<file path="src/rtl/fetch_pkg.sv">
// Shared definitions for the fetch queue: default widths and the request FSM states.
package fetch_pkg;

    localparam int unsigned XLEN_DEF  = 32;
    localparam int unsigned DEPTH_DEF = 4;

    // READY: nothing outstanding, WAIT: one request in flight, DISCARD: in-flight response is stale.
    typedef enum logic [1:0] {
        ST_READY   = 2'd0,
        ST_WAIT    = 2'd1,
        ST_DISCARD = 2'd2
    } fetch_state_e;

endpackage

</file>
<file path="src/rtl/fetch_queue_if.sv">
// Bundle of PC, instruction-memory and decode handshake signals around the fetch queue.
interface fetch_queue_if
    import fetch_pkg::*;
#(
    parameter int unsigned XLEN = XLEN_DEF
);

    logic [XLEN-1:0] pc_i;
    logic            pc_hold_o;
    logic            flush_i;
    logic            imem_req_o;
    logic [XLEN-1:0] imem_addr_o;
    logic            imem_rvalid_i;
    logic [XLEN-1:0] imem_rdata_i;
    logic            instr_valid_o;
    logic [XLEN-1:0] instr_o;
    logic [XLEN-1:0] instr_pc_o;
    logic            decode_ready_i;

    // The fetch queue is the master of the memory request and of the decode stream.
    modport master (
        input  pc_i, flush_i, imem_rvalid_i, imem_rdata_i, decode_ready_i,
        output pc_hold_o, imem_req_o, imem_addr_o, instr_valid_o, instr_o, instr_pc_o
    );

    modport slave (
        output pc_i, flush_i, imem_rvalid_i, imem_rdata_i, decode_ready_i,
        input  pc_hold_o, imem_req_o, imem_addr_o, instr_valid_o, instr_o, instr_pc_o
    );

endinterface

</file>
<file path="src/rtl/fetch_fifo.sv">
// Synchronous FIFO holding fetched {pc, instruction} pairs, with a single-cycle clear.
module fetch_fifo
    import fetch_pkg::*;
#(
    parameter int unsigned DEPTH = DEPTH_DEF,
    parameter int unsigned WIDTH = 2 * XLEN_DEF
) (
    input  logic                     clk_i,
    input  logic                     rst_i,
    input  logic                     push_i,
    input  logic                     pop_i,
    input  logic                     clear_i,
    input  logic [WIDTH-1:0]         wdata_i,
    output logic [WIDTH-1:0]         rdata_o,
    output logic [$clog2(DEPTH):0]   count_o
);

    localparam int unsigned AW = $clog2(DEPTH);
    localparam logic [AW:0] FULL_CNT = (AW + 1)'(DEPTH);

    logic [WIDTH-1:0] mem_q [DEPTH];
    logic [AW-1:0]    wr_ptr_q;
    logic [AW-1:0]    rd_ptr_q;
    logic [AW:0]      count_q;
    logic             do_push;
    logic             do_pop;

    assign do_push = push_i && (count_q != FULL_CNT);
    assign do_pop  = pop_i && (count_q != '0);

    // NOTE: sequential state uses non-blocking assignments so every flop samples pre-edge values.
    always_ff @(posedge clk_i) begin
        if (rst_i || clear_i) begin
            wr_ptr_q <= '0;
            rd_ptr_q <= '0;
            count_q  <= '0;
        end else begin
            if (do_push) wr_ptr_q <= wr_ptr_q + 1'b1;
            if (do_pop)  rd_ptr_q <= rd_ptr_q + 1'b1;
            unique case ({do_push, do_pop})
                2'b10:   count_q <= count_q + 1'b1;
                2'b01:   count_q <= count_q - 1'b1;
                default: count_q <= count_q;
            endcase
        end
    end

    // NOTE: the storage array is deliberately not reset; readers only trust it while count_o != 0.
    always_ff @(posedge clk_i) begin
        if (do_push && !clear_i) mem_q[wr_ptr_q] <= wdata_i;
    end

    assign rdata_o = mem_q[rd_ptr_q];
    assign count_o = count_q;

endmodule

</file>
<file path="src/rtl/fetch_queue.sv">
// Instruction fetch front end: one outstanding memory request, flush handling, and a decode buffer.
module fetch_queue
    import fetch_pkg::*;
#(
    parameter int unsigned DEPTH = DEPTH_DEF,
    parameter int unsigned XLEN  = XLEN_DEF
) (
    input  logic          clk_i,
    input  logic          rst_i,
    fetch_queue_if.master bus
);

    localparam int unsigned CW = $clog2(DEPTH) + 1;
    localparam logic [CW-1:0] FULL_CNT = CW'(DEPTH);

    fetch_state_e    state_q;
    fetch_state_e    state_d;
    logic [XLEN-1:0] pend_pc_q;

    logic            issue;
    logic            hold;
    logic            latch_pc;
    logic            push;
    logic            pop;
    logic            clear;
    logic            instr_valid;
    logic [CW-1:0]   count;
    logic [2*XLEN-1:0] head;

    always_ff @(posedge clk_i) begin
        if (rst_i) begin
            state_q   <= ST_READY;
            pend_pc_q <= '0;
        end else begin
            state_q <= state_d;
            if (latch_pc) pend_pc_q <= bus.pc_i;
        end
    end

    always_comb begin
        // NOTE: defaults first so every path assigns every output and no latch is inferred.
        state_d  = state_q;
        issue    = 1'b0;
        hold     = 1'b1;
        latch_pc = 1'b0;
        push     = 1'b0;
        clear    = 1'b0;

        if (rst_i) begin
            hold = 1'b0;
        end else if (bus.flush_i) begin
            hold  = 1'b0;
            clear = 1'b1;
            // A response still in flight belongs to the old path and must be swallowed.
            unique case (state_q)
                ST_WAIT, ST_DISCARD: state_d = bus.imem_rvalid_i ? ST_READY : ST_DISCARD;
                default:             state_d = ST_READY;
            endcase
        end else begin
            unique case (state_q)
                ST_READY: begin
                    if (count < FULL_CNT) begin
                        issue    = 1'b1;
                        hold     = 1'b0;
                        latch_pc = 1'b1;
                        state_d  = ST_WAIT;
                    end
                end
                ST_WAIT: begin
                    if (bus.imem_rvalid_i) begin
                        push    = 1'b1;
                        state_d = ST_READY;
                    end
                end
                ST_DISCARD: begin
                    if (bus.imem_rvalid_i) state_d = ST_READY;
                end
                default: state_d = ST_READY;
            endcase
        end
    end

    assign instr_valid = !rst_i && !bus.flush_i && (count != '0);
    assign pop         = instr_valid && bus.decode_ready_i;

    fetch_fifo #(
        .DEPTH (DEPTH),
        .WIDTH (2 * XLEN)
    ) u_fifo (
        .clk_i   (clk_i),
        .rst_i   (rst_i),
        .push_i  (push),
        .pop_i   (pop),
        .clear_i (clear),
        .wdata_i ({pend_pc_q, bus.imem_rdata_i}),
        .rdata_o (head),
        .count_o (count)
    );

    assign bus.imem_req_o    = issue;
    assign bus.imem_addr_o   = bus.pc_i;
    assign bus.pc_hold_o     = hold;
    assign bus.instr_valid_o = instr_valid;
    assign bus.instr_pc_o    = head[2*XLEN-1:XLEN];
    assign bus.instr_o       = head[XLEN-1:0];

endmodule

</file>
<file path="src/flat_wrapper.sv">
// flat-port wrapper written by rule: the top's interface ports become plain ports
module fetch_queue_flat import fetch_pkg::*;
#(
    parameter int unsigned DEPTH = DEPTH_DEF,
    parameter int unsigned XLEN  = XLEN_DEF
)
  (clk_i, rst_i, bus_pc_i, bus_flush_i, bus_imem_rvalid_i, bus_imem_rdata_i, bus_decode_ready_i, bus_pc_hold_o, bus_imem_req_o, bus_imem_addr_o, bus_instr_valid_o, bus_instr_o, bus_instr_pc_o);
  fetch_queue_if #(.XLEN(XLEN)) bus_i ();
  input  logic clk_i;
  input  logic rst_i;
  input wire logic [$bits(bus_i.pc_i)-1:0] bus_pc_i;
  input wire logic [$bits(bus_i.flush_i)-1:0] bus_flush_i;
  input wire logic [$bits(bus_i.imem_rvalid_i)-1:0] bus_imem_rvalid_i;
  input wire logic [$bits(bus_i.imem_rdata_i)-1:0] bus_imem_rdata_i;
  input wire logic [$bits(bus_i.decode_ready_i)-1:0] bus_decode_ready_i;
  output wire logic [$bits(bus_i.pc_hold_o)-1:0] bus_pc_hold_o;
  output wire logic [$bits(bus_i.imem_req_o)-1:0] bus_imem_req_o;
  output wire logic [$bits(bus_i.imem_addr_o)-1:0] bus_imem_addr_o;
  output wire logic [$bits(bus_i.instr_valid_o)-1:0] bus_instr_valid_o;
  output wire logic [$bits(bus_i.instr_o)-1:0] bus_instr_o;
  output wire logic [$bits(bus_i.instr_pc_o)-1:0] bus_instr_pc_o;
  assign bus_i.pc_i = bus_pc_i;
  assign bus_i.flush_i = bus_flush_i;
  assign bus_i.imem_rvalid_i = bus_imem_rvalid_i;
  assign bus_i.imem_rdata_i = bus_imem_rdata_i;
  assign bus_i.decode_ready_i = bus_decode_ready_i;
  assign bus_pc_hold_o = bus_i.pc_hold_o;
  assign bus_imem_req_o = bus_i.imem_req_o;
  assign bus_imem_addr_o = bus_i.imem_addr_o;
  assign bus_instr_valid_o = bus_i.instr_valid_o;
  assign bus_instr_o = bus_i.instr_o;
  assign bus_instr_pc_o = bus_i.instr_pc_o;
  fetch_queue #(.DEPTH(DEPTH), .XLEN(XLEN)) u_core (.clk_i(clk_i), .rst_i(rst_i), .bus(bus_i));
endmodule
</file>
<file path="config.mk">
export PLATFORM = ihp-sg13g2
export DESIGN_NAME = fetch_queue_flat
export DESIGN_NICKNAME = d
export VERILOG_FILES = /design/src/rtl/fetch_pkg.sv /design/src/rtl/fetch_queue_if.sv /design/src/rtl/fetch_fifo.sv /design/src/rtl/fetch_queue.sv /design/src/flat_wrapper.sv
export SDC_FILE = /design/constraint.sdc
export NUM_CORES = 1
export LEC_CHECK = 0
export BUFFER_PORTS_ARGS = -buffer_cell sg13g2_buf_2
export CAP_MARGIN = 20
export CORE_MARGIN = 18
export CORE_UTILIZATION = 61
export DETAILED_ROUTE_END_ITERATION = 8
export PLACE_DENSITY = 0.95
export REMOVE_ABC_BUFFERS = 1
export SYNTH_ARGS = -nofsm -noshare
export SYNTH_HDL_FRONTEND = slang
export SYNTH_SLANG_ARGS = --single-unit
</file>
<file path="constraint.sdc">
create_clock -name clk_i -period 3.65 [get_ports clk_i]
set_input_delay 0.1825 -clock clk_i [delete_from_list [all_inputs] [get_ports clk_i]]
set_output_delay 0.1825 -clock clk_i [all_outputs]
set_load 0.01 [all_outputs]
</file>
==> metrics.yaml <==
syn2layout_area_growth_pct: 18.3
die-height_um: 238
root_buffer: "buf_8"
synth_area_um2: 24900
post-route-min-period_ns: 2.07
route.vias.total: 7596
n_tap_cell: 0
crit_path_frequent_cell: "buf_1"
dpl.cell_count: 1321
grt_pass1_vias: 8667
cap_violations: 0
final_cells: 1371
grt_pass1_wl_um: 62600
fin_area_um2: 29500
dpl-instance-area_um2: 27400
path_max_fanout: 8
start_util: 0.617
ir_worst_vdd_mv: 5.00
grt_util_metal3: 0.145
slowest_delay_ns: 0.45
crit_type: "flop to primary output"
tightest_slew_ns: 0.626
cts_setup_buffers: 0
power_density_nw_per_um2: 270
yosysUniqueCellTypes: 32
cp_top_family: "buffers and inverters"
holdBufCountCts: 0
place_congestion: 0.552
critPathArrivalTime_ns: 1.89
rsz0062_at_grt: "no"
finalWirelength_um: 40000
worstPathCellList: "buf_1 > buf_1 > mux4_1 > buf_2"
die-width_um: 238
avgViaCountPerCell: 5.54
yosysTopAreaCellShare: 0.588
clock_latency_ns: 0.30
clk_path_buf_depth: 3
layout_common_cells: "299 x dfrbpq_1, 299 x tiehi, 257 x mux2_1"
die-area_um2: 56700
synth_ff_type: "dfrbpq_1"
slew_violations: 0
end_kind: "primary output"
io_pins: 168
cts_resized: 0
antenna_left: 0
cp.required_ns: 3.47
synth.area.top_cells: "dfrbpq_1 59%, mux2_1 19%, mux4_1 9.8%, buf_16 4.5%, buf_1 1.4%"
io_buffers: 167
path_clk_slew_ns: 0.03
dp_hpwl_um: 30400
grt_usage: 0.0923
antenna_found_initial: 0
cts_tree: "built"
synth.largest_area_cell: "dfrbpq_1"
htreeDepth: 3
rows: 53
drv_fanout: 0
wire_per_inst_um: 29.2
fmax_ghz: 0.483
use_metal4: 0
yosysWarnings: 1
total_power_mw: 7.97
nFillCells: 1541
dr.first_iter.drc_count: 315
cts_inserted_buffers: 47
crit_path_top_delay_cell: "buf_1"
run_status: "complete, no violations"
grt.busiest_layer: "Metal2"
ys_seq_area_frac: 0.588
cellLeakagePower_nw: 911
hold_viol_final: 0
route.detailed.drc: 0
core_um2: 40400
avgSynthCellArea_um2: 28.6
hold_path_class: "input pin to flop"
synth_seq_cells: 299
finalNetCount: 1439
drive_gt1_frac: 0.160
grt_overflow: 0
start_kind: "flop"
syn-instance-count: 872
finClkSkew_ns: 0.00755
use_metal2: 0.233
drtPass1Iterations: 5
antenna_cells: 0
min_period_over_period: 0.568
setup_viol: 0
grt_max_degree: 9
crit_buf_inv: 3
slew_headroom: 0.750
cts_sinks: 299
## report_power, final
group | internal, mW | total, mW | switching (mW)
Sequential | 4.66 | 4.73 | 0.0749
Combinational | 0.280 | 0.492 | 0.212
Clock | 1.81 | 2.74 | 0.937
Total | 6.75 | 7.97 | 1.22
## worst paths after layout
| check | from | to | slack [ns] | depth (start not counted) |
|---|---|---|---|---|
| hold / removal | bus_imem_rvalid_i | u_core.state_q[1]$_SDFFE_PP0P_ | 0.04 | 2 |
| setup reg to reg | u_core.state_q[0]$_SDFFE_PP0P_ | u_core.u_fifo.mem_q[2][56]$_DFFE_PP_ | 1.67 | 6 |
| hold reg to reg | u_core.u_fifo.mem_q[0][59]$_DFFE_PP_ | u_core.u_fifo.mem_q[0][59]$_DFFE_PP_ | 0.31 | 1 |
| setup / recovery | flop | bus_instr_pc_o[24] | 1.58 | 4 |
## Yosys cell counts, drive strengths merged (3+ instances only)
cell    instances
nand4           6
a21oi           5
dfrbpq        299
nand3b          3
nand2b         32
o21ai          36
nor2            8
inv             4
nand2          37
buf            95
and2            4
mux2          257
mux4           64
nor3            5
## sequential cells by signal, indices dropped and copies added, names as in the netlist, named ones only
register                cells
u_core.u_fifo.mem_q       256
u_core.u_fifo.rd_ptr_q      2
u_core.state_q              2
u_core.u_fifo.wr_ptr_q      2
u_core.pend_pc_q           32
u_core.u_fifo.count_o       3
## area by class of cell
cell class	count	area, um2	area share
Sequential cell	299	14600	0.497
Multi-Input combinational cell	473	8480	0.288
Tie cell	299	2170	0.0736
Timing Repair Buffer	246	2090	0.0708
Clock buffer	50	2070	0.0703
Inverter	4	21.8	0.000739
## routing by layer
metal / vias to the layer above / wire length [um]
Metal3: 55 / 17500
Metal4: 2 / 422
Metal1: 4152 / -
Metal2: 3387 / 22100
Metal5: - / 5
## through the flow
stage          setup slack [ns]  hold WS (ns)  TNS (ns)   util
3_5_place_dp               1.63         0.310         0  0.679
5_1_grt                    1.40        0.0134         0  0.730
3_3_place_gp               1.66         0.308         0  0.679
2_1_floorplan           -0.0514         0.240     -8.00      -
4_1_cts                    1.52        0.0160         0  0.730
6_report                   1.58        0.0406         0  0.730
## worst register-to-register path, stage by stage, from the launching register on
cell and delay [ns]:
dfrbpq_1 0.24, and2_1 0.15, and2_2 0.17, nand4_1 0.55
buf_1 0.31, buf_1 0.26, mux2_1 0.19
## kinds of logic after synthesis
| family | after synthesis | share of synthesized area |
|---|---|---|
| multiplexers | 321 | 0.285 |
| flip-flops | 299 | 0.588 |
| AND/OR/NAND/NOR | 105 | 0.0369 |
| buffers and inverters | 99 | 0.0720 |
| AO/OA/AOI/OAI | 44 | 0.0165 |
| XOR/XNOR | 3 | 0.00175 |
| other | 1 | 0.000291 |
Power figures use the tool's default switching activity.
